`config.mk`:
```
export PLATFORM = asap7
export DESIGN_NAME = fetch_unit
export DESIGN_NICKNAME = d
export VERILOG_FILES = /design/src/rtl/fetch_unit.sv
export SDC_FILE = /design/constraint.sdc
export NUM_CORES = 1
export LEC_CHECK = 0
export ABC_AREA = 1
export BUFFER_PORTS_ARGS = -buffer_cell BUFx2_ASAP7_75t_R
export CAP_MARGIN = 20
export CORE_MARGIN = 1
export CORE_UTILIZATION = 52
export CORNER = BC
export DETAILED_ROUTE_END_ITERATION = 16
export HOLD_SLACK_MARGIN = 3.0
export PLACE_DENSITY_LB_ADDON = 0.12
export SLEW_MARGIN = 0
export SYNTH_ARGS = -nofsm -noshare
export SYNTH_HDL_FRONTEND = slang
export SYNTH_SLANG_ARGS = --single-unit
```
`constraint.sdc`:
```
# times in ps, capacitances in fF
create_clock -name clk -period 205 [get_ports clk]
set_input_delay 41 -clock clk [delete_from_list [all_inputs] [get_ports clk]]
set_output_delay 41 -clock clk [all_outputs]
set_load 2 [all_outputs]
```
`src/rtl/fetch_unit.sv`:
```
// Instruction fetch stage: owns the PC, issues single-word imem requests
// and buffers returned words in a 2-entry FIFO ahead of decode.
module fetch_unit #(
  parameter logic [31:0] RESET_PC   = 32'h0000_0000,
  parameter int          FIFO_DEPTH = 2
) (
  input  logic        clk,
  input  logic        reset,
  output logic        imem_req,
  output logic [31:0] imem_addr,
  input  logic        imem_gnt,
  input  logic        imem_rvalid,
  input  logic [31:0] imem_rdata,
  input  logic        redirect_valid,
  input  logic [31:0] redirect_pc,
  output logic        inst_valid,
  input  logic        inst_ready,
  output logic [31:0] inst_out,
  output logic [31:0] inst_pc
);

  typedef enum logic [1:0] {
    S_REQ,
    S_WAIT,
    S_DRAIN
  } state_t;

  localparam logic [2:0] DEPTH = 3'(FIFO_DEPTH);

  state_t      r_state;
  state_t      w_state_nxt;
  logic [31:0] r_pc;
  logic [31:0] w_pc_nxt;
  logic [31:0] r_req_pc;

  logic [31:0] r_buf_inst [2];
  logic [31:0] r_buf_pc   [2];
  logic        r_rd_ptr;
  logic        r_wr_ptr;
  logic [1:0]  r_count;

  logic        w_outstanding;
  logic        w_credit;
  logic        w_issue;
  logic        w_push;
  logic        w_pop;
  logic [31:0] w_redir_pc;
  logic        w_unused_rpc;

  assign w_unused_rpc  = ^redirect_pc[1:0];
  assign w_redir_pc    = {redirect_pc[31:2], 2'b00};

  // WAIT and DRAIN both hold the single in-flight request
  assign w_outstanding = (r_state != S_REQ);
  assign w_credit      = ({1'b0, r_count} + {2'b00, w_outstanding}) < DEPTH;

  assign imem_req  = ~reset & (r_state == S_REQ) & w_credit;
  assign imem_addr = r_pc;
  assign w_issue   = imem_req & imem_gnt;

  assign w_push = (r_state == S_WAIT) & imem_rvalid & ~redirect_valid;
  assign w_pop  = inst_valid & inst_ready;

  assign inst_valid = (r_count != 2'd0);
  assign inst_out   = r_buf_inst[r_rd_ptr];
  assign inst_pc    = r_buf_pc[r_rd_ptr];

  always_comb begin
    w_state_nxt = r_state;
    w_pc_nxt    = r_pc;
    unique case (r_state)
      S_REQ: begin
        if (w_issue) begin
          w_pc_nxt    = r_pc + 32'd4;
          w_state_nxt = redirect_valid ? S_DRAIN : S_WAIT;
        end
      end
      S_WAIT: begin
        if (imem_rvalid) begin
          w_state_nxt = S_REQ;
        end else if (redirect_valid) begin
          w_state_nxt = S_DRAIN;
        end
      end
      S_DRAIN: begin
        if (imem_rvalid) begin
          w_state_nxt = S_REQ;
        end
      end
      default: w_state_nxt = S_REQ;
    endcase
    if (redirect_valid) begin
      w_pc_nxt = w_redir_pc;
    end
  end

  always_ff @(posedge clk) begin
    if (reset) begin
      r_state  <= S_REQ;
      r_pc     <= RESET_PC;
      r_req_pc <= RESET_PC;
    end else begin
      r_state <= w_state_nxt;
      r_pc    <= w_pc_nxt;
      if (w_issue) begin
        r_req_pc <= r_pc;
      end
    end
  end

  always_ff @(posedge clk) begin
    if (reset) begin
      r_rd_ptr      <= 1'b0;
      r_wr_ptr      <= 1'b0;
      r_count       <= 2'd0;
      r_buf_inst[0] <= 32'd0;
      r_buf_inst[1] <= 32'd0;
      r_buf_pc[0]   <= 32'd0;
      r_buf_pc[1]   <= 32'd0;
    end else if (redirect_valid) begin
      r_rd_ptr <= 1'b0;
      r_wr_ptr <= 1'b0;
      r_count  <= 2'd0;
    end else begin
      if (w_push) begin
        r_buf_inst[r_wr_ptr] <= imem_rdata;
        r_buf_pc[r_wr_ptr]   <= r_req_pc;
        r_wr_ptr             <= ~r_wr_ptr;
      end
      if (w_pop) begin
        r_rd_ptr <= ~r_rd_ptr;
      end
      unique case ({w_push, w_pop})
        2'b10:   r_count <= r_count + 2'd1;
        2'b01:   r_count <= r_count - 2'd1;
        default: r_count <= r_count;
      endcase
    end
  end

endmodule
```
==> impl_metrics.py, run 1 <==
metrics = {
    "cts": {
        "numCtsBuffers": 17,
        "clock_latency_ps": 64,
        "ctsLongestPathBuffers": 2,
        "clk_transition_reported_paths_ps": 17,
        "cts_tree": "built",
        "clock_tree.root_cell": "BUFx4",
        "clock_sink_total": 191,
        "cts-htree-levels": 4,
    },
    "critical_path": {
        "critPathMaxFanout": 14,
        "critPathCaptureType": "primary output",
        "path_class": "reg -> out",
        "r2r_cells": 6,
        "critPathArrivalTime_ps": 210,
        "regToRegEndpoint": "r_buf_inst[1][10]$_SDFFCE_PN0P_",
        "reg2reg_from": "r_state[0]$_SDFFE_PP0P_",
        "worstPathCellList": "BUFx4f, BUFx16f, NOR2x1, AO21x1, BUFx2",
        "ff2ff_setup_slack_ps": 5,
        "cp_slowest_stage_delay_ps": 65,
        "required_ps": 164,
        "crit_path_start_kind": "register",
        "cp_slowest_cell": "DFFHQNx3",
    },
    "power": {
        "power.share.combinational_pct": 11.5,
        "power.net_switching_uw": 827.5,
        "sequentialPowerShare_pct": 49.5,
        "clock_power_share_pct": 39.0,
        "cell_internal_pwr_uw": 2193,
        "report.power.total_uw": 3021,
        "power_density_mw_per_mm2": 18280,
        "switching_share_pct": 27.39,
        "leakage_uw": 0.1044,
        "ir_drop_v": 0.006693,
    },
    "route": {
        "vias": 9206,
        "highest-signal-layer": "M5",
        "first_iter_violations": 120,
        "first_pass_iters": 2,
        "dr_wl_m4_um": 198,
        "avgRoutedWirePerCell_um": 1.925,
        "m3RoutedLength_um": 1330,
        "remaining_drc_errors": 0,
        "finalWirelength_um": 2674,
        "antenna_violating_nets_post_route": 0,
        "detail_route.wirelength.m2_um": 1077,
        "drt-vias-per-instance": 6.628,
    },
    "sta": {
        "maxClockFrequency_ghz": 3.977,
        "final.hold.worst_slack_ps": 3.985,
        "tightest_slew_ps": 147.4,
        "final_critical_path_setup_slack_ps": -46.45,
        "final_min_period_over_clock_period_pct": 122.7,
        "timing.final.max_slew_violations": 0,
        "grt_setup_unrepaired": "true",
        "finalHoldViolations": 0,
        "final.min_clock_period_ps": 251.5,
        "slew-limit-headroom_pct": 53.95,
        "final.setup_skew_ps": 5.339,
        "report.final.setup_viol": 62,
        "tns_ps": -2617,
    },
    "outcome": {
        "outcome": "complete, but fails checks",
        "failed_checks": "negative setup slack",
    },
    "logic_synthesis": {
        "synth.cell_area_sq_um": 130.4,
        "avgSynthCellArea_sq_um": 0.1346,
        "post_synth_num_cell_types": 29,
        "yosys-top-cells-area": "DFFHQNx1 (43%), OAI22x1 (14%), NOR2x1 (7.8%)",
        "post-synth-top-count-cell": "DFFHQNx1",
        "yosysTopAreaCellShare_pct": 42.70,
        "synth_warnings": 1,
        "synth_largest_area_cell": "DFFHQNx1",
        "synth_top_flop_cell": "DFFHQNx1",
        "seq_area_frac_synth_pct": 42.70,
        "syn-instance-count": 969,
        "synth_seq_cells": 191,
        "synth.cells.most_frequent": "DFFHQNx1 (191), INVx1 (147), OAI22x1 (125)",
        "postSynth.asyncResetShare_pct": 0,
    },
    "global_routing": {
        "grt_util_all_layers_pct": 10.09,
        "grt_pass1_wl_um": 4246,
        "globalRoute.totalOverflow": 0,
        "grt_pass1_vias": 8729,
        "grt_start_max_net_pins": 53,
    },
    "die": {
        "dieHeight_um": 17.84,
        "core_sq_um": 246.9,
        "design.die.area_sq_um": 318.2,
        "num_rows": 58,
        "floorplan.initialDensity_pct": 52.83,
        "die_x_um": 17.84,
        "ioPinCount": 168,
    },
    "placement": {
        "dpl.cell_count": 1232,
        "postPlaceCellArea_sq_um": 146.8,
        "port_buffers": 161,
        "detailedPlacementHpwl_um": 1845,
        "gpl.final_weighted_congestion": 0.5270,
    },
    "worst_hold_path": {
        "min_to": "r_buf_inst[1][6]$_SDFFCE_PN0P_",
        "min-delay-start": "imem_rdata[6]",
        "timing.hold.worst_path_depth": 4,
        "min_path_type": "in -> reg",
    },
    "cells_and_area": {
        "drive_above_1_share_pct": 33.86,
        "final_nets": 1330,
        "area_growth_pct": 26.68,
        "final_non_filler_cell_total": 1389,
        "insertedDiodeCount": 0,
        "final_instance_area_sq_um": 165.3,
    },
    "run": {
        "max_cap_violations": 0,
    },
}
## metal layers
metal / vias up / track usage, %
M7: - / 0
M1: 3794 / -
M4: 86 / 2.946
M3: 383 / 20.55
M6: 0 / 0
M2: 4943 / 23.49
M5: 0 / 2.240
## worst max-delay path by stage
stage	from	endpoint	slack, ps
6_report	register	inst_out[13]	-46
5_1_grt	register	inst_out[30]	-51
4_1_cts	register	inst_pc[26]	-42
3_5_place_dp	r_state[0]$_SDFFE_PP0P_	r_buf_inst[1][30]$_SDFFCE_PN0P_	8
3_3_place_gp	r_state[0]$_SDFFE_PP0P_	r_buf_inst[1][26]$_SDFFCE_PN0P_	10
2_1_floorplan	reset	imem_addr[10]$_SDFFE_PP0P_	6
## per-stage QoR
step                utilization [%]  worst slack, ps
CTS                           65.69           -41.98
global placement              59.45            10.15
floorplan                         -            6.180
detailed placement            59.45            8.291
global route                  66.92           -51.30
finish                        66.92           -46.45
## cell families (layout without fill, tap and decap cells)
family	Yosys count	in the layout	share of synthesized area, %
simple gates	209	209	15.13
buf+inv	214	515	9.210
other cells	1	4	0.03353
flops	191	191	42.70
compound gates	343	343	31.57
xor+xnor	11	11	1.352
## placed cells by master, fill, tap and decap left out, types with 10 or more instances in the layout
cell,netlist,routed
AO21x1,98,98
AOI21x1,65,65
AOI22x1,20,20
BUFx10,0,18
BUFx2,47,238
BUFx3,6,62
BUFx6f,1,23
DFFHQNx1,191,188
INVx1,147,146
NAND2x1,56,54
NAND3x1,12,12
NOR2x1,116,104
NOR2x2,2,14
OA21x2,13,13
OAI21x1,19,19
OAI22x1,125,125
XOR2x2,10,10
## state kept, by name, indices dropped and copies added, names as in the netlist, named ones only
name	flops
r_rd_ptr	1
r_count	2
r_buf_pc	60
r_state	2
imem_addr	30
r_req_pc	30
r_wr_ptr	1
r_buf_inst	64
## power by group through the flow
stage	combinational, uW	clock [uW]	sequential [uW]
CTS	339	1190	1500
floorplan	216	0	1540
global route	365	1230	1500
finish	349	1180	1490
global placement	298	0	1540
detailed placement	299	0	1540
## critical path: cells and delay by family (launching register included)
kind	cells	cell delay [ps]
flip-flops	1	65
buffers and inverters	3	54
AO/OA/AOI/OAI	1	12
AND/OR/NAND/NOR	1	9
## layout make-up
| class | instances | area (sq um) |
|---|---|---|
| Clock buffer | 20 | 3.907 |
| Clock inverter | 12 | 2.027 |
| Fill cell | 1353 | 81.68 |
| Inverter | 148 | 6.532 |
| Multi-Input combinational cell | 563 | 63.51 |
| Sequential cell | 191 | 55.75 |
| Tap cell | 116 | 3.383 |
| Tie cell | 4 | 0.1750 |
| Timing Repair Buffer | 335 | 29.96 |
## timing repair
item	4_1_cts	5_1_grt
setup buffers	6	7
hold endpoints to repair	92	17
pin swaps	2	5
endpoints found under the setup margin	63	72
gates resized for setup	31	26
hold buffers	91	11
cloned	7	3
(Power assumes the default switching activity.)
==> inputs of run 2 (changes only) <==
--- a/config.mk
+++ b/config.mk
@@ -5,7 +5,7 @@
 export SDC_FILE = /design/constraint.sdc
 export NUM_CORES = 1
 export LEC_CHECK = 0
-export ABC_AREA = 1
+export ABC_AREA = 0
 export BUFFER_PORTS_ARGS = -buffer_cell BUFx2_ASAP7_75t_R
 export CAP_MARGIN = 20
 export CORE_MARGIN = 1
==> impl_metrics.py, run 2 <==
metrics = {
    "logic_synthesis": {
        "synth-adder-area-share_pct": 0,
        "syn-instance-count": 979,
        "synth_simple_gate_area_share_pct": 18.35,
        "postSynth.asyncResetShare_pct": 0,
        "synth_comb_area_leader": "compound AO/OA/AOI/OAI gates",
        "synth.cell_area_sq_um": 127.2,
        "synth_warnings": 1,
        "seq_area_frac_synth_pct": 43.77,
        "synth_seq_cells": 191,
        "synthXorXnorAreaFrac_pct": 1.639,
        "avgSynthCellArea_sq_um": 0.1300,
        "synth_largest_area_cell": "DFFHQNx1",
        "yosysTopAreaCellShare_pct": 43.77,
        "synth_top_flop_cell": "DFFHQNx1",
        "synth.cells.most_frequent": "DFFHQNx1 (191), INVx1 (133), NAND2x1 (103), OA21x2 (103), BUFx2 (80)",
        "post-synth-top-count-cell": "DFFHQNx1",
        "synth_compound_gate_area_share_pct": 26.92,
        "yosys-top-cells-area": "DFFHQNx1 (44%), OA21x2 (8.3%), NAND2x1 (7.1%)",
        "post_synth_num_cell_types": 28,
    },
    "die": {
        "dieHeight_um": 17.64,
        "floorplan.initialDensity_pct": 52.98,
        "design.die.area_sq_um": 311.2,
        "die_x_um": 17.64,
        "num_rows": 57,
        "ioPinCount": 168,
        "core_sq_um": 240.2,
    },
    "cells_and_area": {
        "top_regs": "r_buf_inst x64, r_buf_pc x60",
        "drive_above_1_share_pct": 46.77,
        "layout.area.seq_sq_um": 55.75,
        "most_flop_heavy_register": "r_buf_inst",
        "multi_input_logic_area_sq_um": 61.89,
        "most-common-layout-cells": "BUFx2 (215), DFFHQNx1 (188), INVx1 (132)",
        "n_fill_cell": 1282,
        "final_non_filler_cell_total": 1399,
        "flip_flop_count_of_the_largest_register_all_copies_and_words_added": 64,
        "final_nets": 1342,
        "area_growth_pct": 29.36,
        "mostFrequentLayoutCell": "BUFx2",
        "final_core_utilization_pct": 68.53,
        "insertedDiodeCount": 0,
    },
    "cts": {
        "clock_tree.root_cell": "BUFx4",
        "clk_transition_reported_paths_ps": 14,
        "cts_tree": "built",
        "cts-htree-levels": 4,
        "ctsLongestPathBuffers": 2,
        "clock_sink_total": 191,
        "clock_latency_ps": 64,
        "numCtsBuffers": 17,
    },
    "power": {
        "sequentialPowerShare_pct": 47.6,
        "clock_power_share_pct": 42.1,
        "leakage_uw": 0.1172,
        "report.power.total_uw": 3120,
        "power.share.combinational_pct": 10.3,
        "power.net_switching_uw": 791.0,
        "cell_internal_pwr_uw": 2329,
        "switching_share_pct": 25.36,
        "ir_drop_v": 0.009371,
        "power_density_mw_per_mm2": 18950,
    },
    "route": {
        "drt-vias-per-instance": 7.076,
        "remaining_drc_errors": 0,
        "dr_wl_m4_um": 284,
        "finalWirelength_um": 2869,
        "first_iter_violations": 219,
        "first_pass_iters": 3,
        "avgRoutedWirePerCell_um": 2.051,
        "m3RoutedLength_um": 1361,
        "detail_route.wirelength.m2_um": 1141,
        "vias": 9900,
        "antenna_violating_nets_post_route": 0,
    },
    "sta": {
        "maxClockFrequency_ghz": 4.058,
        "final.setup_skew_ps": 5.183,
        "grt_setup_unrepaired": "true",
        "tightest_slew_ps": 84.26,
        "final_critical_path_setup_slack_ps": -41.41,
        "final.hold.worst_slack_ps": 6.565,
        "final_min_period_over_clock_period_pct": 120.2,
        "slew-limit-headroom_pct": 73.67,
        "final.min_clock_period_ps": 246.4,
        "report.final.setup_viol": 62,
        "finalHoldViolations": 0,
        "timing.final.max_slew_violations": 0,
        "tns_ps": -2325,
    },
    "critical_path": {
        "path_class": "reg -> out",
        "regToRegEndpoint": "imem_addr[25]$_SDFFE_PP0P_",
        "crit_path_start_kind": "register",
        "critPathCaptureType": "primary output",
        "r2r_cells": 6,
        "critPathArrivalTime_ps": 205,
        "required_ps": 164,
        "ff2ff_setup_slack_ps": 2,
        "crit_path_end": "inst_pc[18]",
        "critPathMaxFanout": 6,
        "reg2reg_from": "r_state[1]$_SDFFE_PP0P_",
    },
    "global_routing": {
        "globalRoute.totalOverflow": 0,
        "grt_start_max_net_pins": 41,
        "grt_pass1_wl_um": 4433,
        "grt_pass1_vias": 9042,
        "grt_util_all_layers_pct": 11.07,
    },
    "placement": {
        "gpl.final_weighted_congestion": 0.5523,
        "detailedPlacementHpwl_um": 1918,
        "dpl.cell_count": 1246,
        "port_buffers": 161,
    },
    "worst_hold_path": {
        "min_path_type": "in -> reg",
        "min-delay-start": "imem_rdata[17]",
    },
    "run": {
        "max_cap_violations": 0,
    },
    "outcome": {
        "failed_checks": "negative setup slack",
        "outcome": "complete, but fails checks",
    },
}
-- run 2: cell types whose count changed in the layout (fill, tap and decap cells not counted), moves of 36 or more --
cell / previous run / this run
OAI22x1: 125 / 30
OA21x2: 13 / 103
NOR2x1: 104 / 17
OR3x1: 1 / 55
AO21x1: 98 / 43
BUFx3: 62 / 98
AOI21x1: 65 / 2
AO22x1: 0 / 44
-- run 2: timing repair --
action	4_1_cts	5_1_grt
setup buffers	5	3
hold buffers	91	15
gates resized for setup	89	41
endpoints found under the setup margin	62	67
hold endpoints to repair	86	15
pin swaps	0	2
cloned	8	1
-- run 2: how the worst min path moves through the flow --
stage,endpoint,cells past startpoint
floorplan,r_buf_pc[0][10]$_SDFFCE_PN0P_,1
global placement,r_buf_pc[0][4]$_SDFFCE_PN0P_,1
detailed placement,r_buf_pc[0][7]$_SDFFCE_PN0P_,1
global route,imem_addr[17]$_SDFFE_PP0P_,3
CTS,imem_addr[20]$_SDFFE_PP0P_,3
finish,r_buf_inst[1][17]$_SDFFCE_PN0P_,3
-- run 2: per-stage QoR --
stage	area, sq um	setup WS [ps]
global placement	144.0	-2.749
floorplan	127.5	-5.245
CTS	161.6	-41.18
detailed placement	144.0	-3.131
finish	164.6	-41.41
global route	164.6	-49.71
-- run 2: power groups by stage --
stage / combinational, uW / clock, uW / sequential, uW
floorplan: 177 / 0 / 1530
CTS: 314 / 1320 / 1490
global route: 335 / 1360 / 1490
global placement: 273 / 0 / 1530
finish: 321 / 1310 / 1480
detailed placement: 274 / 0 / 1530
-- run 2: logic make-up (layout without fill, tap and decap cells) --
logic type      Yosys count  after routing
xor+xnor                 13             13
compound gates          304            304
buf+inv                 215            518
simple gates            255            255
flops                   191            191
other cells               1              4
-- run 2: worst max-delay path: stages (launching register included) --
cell and delay, ps:
DFFHQNx3 57, BUFx6f 21, BUFx12f 16, NAND2x2 9
OA21x2 16, BUFx3 13
-- run 2: routing by layer --
metal,track usage [%],up-vias,part of all wire [%]
M4,2.980,97,9.9
M6,0,0,0
M3,21.76,557,47
M2,26.95,5334,40
M1,-,3912,-
M5,2.464,0,2.8
M7,0,-,0
-- run 2: cell type report --
class                      count  share of cell area, %
clock inverter                10                 0.9921
clock buffer                  22                  2.932
multi-input combinational    572                  37.60
inverter                     133                  3.543
tie                            4                 0.1063
timing repair buffer         353                  18.93
tap                          114                  2.020
sequential                   191                  33.87
==> inputs of run 3 (changes only) <==
==> constraint.sdc (replaced) <==
# times in ps, capacitances in fF
create_clock -name clk -period 205 [get_ports clk]
set_input_delay 51.25 -clock clk [delete_from_list [all_inputs] [get_ports clk]]
set_output_delay 51.25 -clock clk [all_outputs]
set_load 2 [all_outputs]
==> impl_metrics.py, run 3 (synthesized netlist as in run 2, its figures left out) <==
metrics = {
    "power": {
        "power_density_mw_per_mm2": 19790,
        "sequentialPowerShare_pct": 46.0,
        "leakage_uw": 0.1181,
        "power.share.combinational_pct": 10.0,
        "switching_share_pct": 23.98,
        "ir_drop_v": 0.007155,
        "power.net_switching_uw": 773.1,
        "clock_power_share_pct": 44.0,
        "cell_internal_pwr_uw": 2451,
    },
    "cells_and_area": {
        "flip_flop_count_of_the_largest_register_all_copies_and_words_added": 64,
        "n_fill_cell": 1307,
        "area_growth_pct": 28.04,
        "insertedDiodeCount": 0,
        "drive_above_1_share_pct": 45.30,
        "final_core_utilization_pct": 67.83,
        "most_flop_heavy_register": "r_buf_inst",
        "final_nets": 1313,
        "top_regs": "r_buf_inst x64, r_buf_pc x60",
        "most-common-layout-cells": "DFFHQNx1 (185), BUFx2 (170), BUFx3 (124)",
        "mostFrequentLayoutCell": "DFFHQNx1",
        "final_instance_area_sq_um": 162.9,
    },
    "placement": {
        "gpl.final_weighted_congestion": 0.5359,
        "detailedPlacementHpwl_um": 1948,
        "postPlaceCellArea_sq_um": 145.0,
        "port_buffers": 161,
    },
    "worst_hold_path": {
        "min_to": "r_count[1]$_SDFFE_PP0P_",
        "timing.hold.worst_path_depth": 3,
        "min_path_type": "in -> reg",
        "min-delay-start": "inst_ready",
    },
    "route": {
        "antenna_violating_nets_post_route": 0,
        "m3RoutedLength_um": 1389,
        "first_iter_violations": 146,
        "detail_route.wirelength.m2_um": 1073,
        "remaining_drc_errors": 0,
        "avgRoutedWirePerCell_um": 2.066,
        "first_pass_iters": 4,
        "vias": 9825,
        "drt-vias-per-instance": 7.172,
        "finalWirelength_um": 2830,
        "dr_wl_m4_um": 287,
    },
    "sta": {
        "final.setup_skew_ps": 4.785,
        "final.min_clock_period_ps": 266.6,
        "finalHoldViolations": 0,
        "final_critical_path_setup_slack_ps": -61.62,
        "maxClockFrequency_ghz": 3.751,
        "final_min_period_over_clock_period_pct": 130.1,
        "timing.final.max_slew_violations": 0,
        "slew-limit-headroom_pct": 65.84,
        "tns_ps": -3552,
        "grt_setup_unrepaired": "true",
        "tightest_slew_ps": 109.3,
        "report.final.setup_viol": 63,
    },
    "cts": {
        "clock_tree.root_cell": "BUFx4",
        "clock_latency_ps": 64,
        "cts_tree": "built",
        "clk_transition_reported_paths_ps": 15,
        "clock_sink_total": 191,
        "numCtsBuffers": 17,
        "cts-htree-levels": 4,
        "ctsLongestPathBuffers": 2,
    },
    "die": {
        "ioPinCount": 168,
        "dieHeight_um": 17.64,
        "num_rows": 57,
        "die_x_um": 17.64,
        "core_sq_um": 240.2,
        "floorplan.initialDensity_pct": 52.98,
        "design.die.area_sq_um": 311.2,
    },
    "global_routing": {
        "globalRoute.totalOverflow": 0,
        "global_route.peak_usage_layer": "M2",
        "grt_pass1_wl_um": 4249,
        "grt_pass1_vias": 8723,
        "grt_util_m3_pct": 21.80,
        "groute.layer.m4.usage_pct": 2.967,
        "grt_util_all_layers_pct": 10.59,
        "use_m2_pct": 24.37,
        "grt_start_max_net_pins": 41,
    },
    "critical_path": {
        "regToRegEndpoint": "imem_addr[27]$_SDFFE_PP0P_",
        "required_ps": 154,
        "reg2reg_from": "imem_addr[7]$_SDFFE_PP0P_",
        "critPathArrivalTime_ps": 215,
        "ff2ff_setup_slack_ps": 1,
        "critPathCaptureType": "primary output",
        "crit_path_start_kind": "register",
        "r2r_cells": 6,
        "critPathMaxFanout": 13,
        "path_class": "reg -> out",
    },
    "run": {
        "max_cap_violations": 0,
    },
    "outcome": {
        "outcome": "complete, but fails checks",
        "failed_checks": "negative setup slack",
    },
}
-- run 3: cell types whose count changed in the layout (fill, tap and decap cells not counted), sizes merged --
cell | before | now
BUF | 375 | 349
CKINVDC | 2 | 4
INV | 141 | 136
-- run 3: final cells by class --
class / instances / area (sq um) / area share [%]
flip-flops and latches: 191 / 55.80 / 34.25
repair buffers: 324 / 29.22 / 17.93
multi-input cells: 572 / 60.93 / 37.40
tie cells: 4 / 0.1750 / 0.1074
clock inverters: 7 / 1.677 / 1.029
inverters: 133 / 6.022 / 3.696
clock buffers: 25 / 5.774 / 3.544
well taps: 114 / 3.324 / 2.040
-- run 3: worst max path at each step --
stage                              start  cells past startpoint  slack [ps]                         end
2_1_floorplan  imem_addr[6]$_SDFFE_PP0P_                      6          -5  imem_addr[27]$_SDFFE_PP0P_
3_3_place_gp                    imem_gnt                      7         -13   imem_addr[5]$_SDFFE_PP0P_
3_5_place_dp                    imem_gnt                      7         -15   imem_addr[5]$_SDFFE_PP0P_
4_1_cts                         register                      4         -55                 inst_pc[19]
5_1_grt                         register                      5         -67                 inst_pc[26]
6_report                        register                      5         -62                 inst_out[7]
-- run 3: what timing repair did --
item / CTS / global route
setup endpoints to repair: 72 / 89
gates cloned: 1 / 6
hold buffers: 38 / 0
resized for setup: 37 / 62
setup buffers: 9 / 30
pin swaps: 0 / 12
hold endpoints to repair: 68 / 0
-- run 3: through the flow --
step	hold slack (ps)	power, uW	worst slack (ps)	instances
2_1_floorplan	36.03	1711	-5.245	982
3_3_place_gp	36.59	1807	-13.35	1255
3_5_place_dp	36.89	1807	-14.81	1255
4_1_cts	6.642	3207	-55.16	1335
5_1_grt	6.573	3282	-66.61	1370
6_report	7.568	3225	-61.62	1370
-- run 3: layer usage --
layer / up-vias / part of all wire, %
M5: 0 / 2.8
M6: 0 / 0
M2: 5274 / 38
M4: 90 / 10
M7: - / 0
M1: 3854 / -
M3: 607 / 49
-- run 3: power groups by stage --
stage | logic (uW) | clock network (uW) | registers [uW]
after floorplan | 179 | 0 | 1530
after global placement | 276 | 0 | 1530
after detailed placement | 277 | 0 | 1530
after CTS | 300 | 1420 | 1480
after global routing | 337 | 1460 | 1480
final | 323 | 1420 | 1480
-- run 3: critical path, stage by stage (launching register included) --
cell	delay (ps)
DFFHQNx3	62
BUFx12f	22
BUFx12f	17
NAND2x1	9
OA21x2	16
BUFx2	14
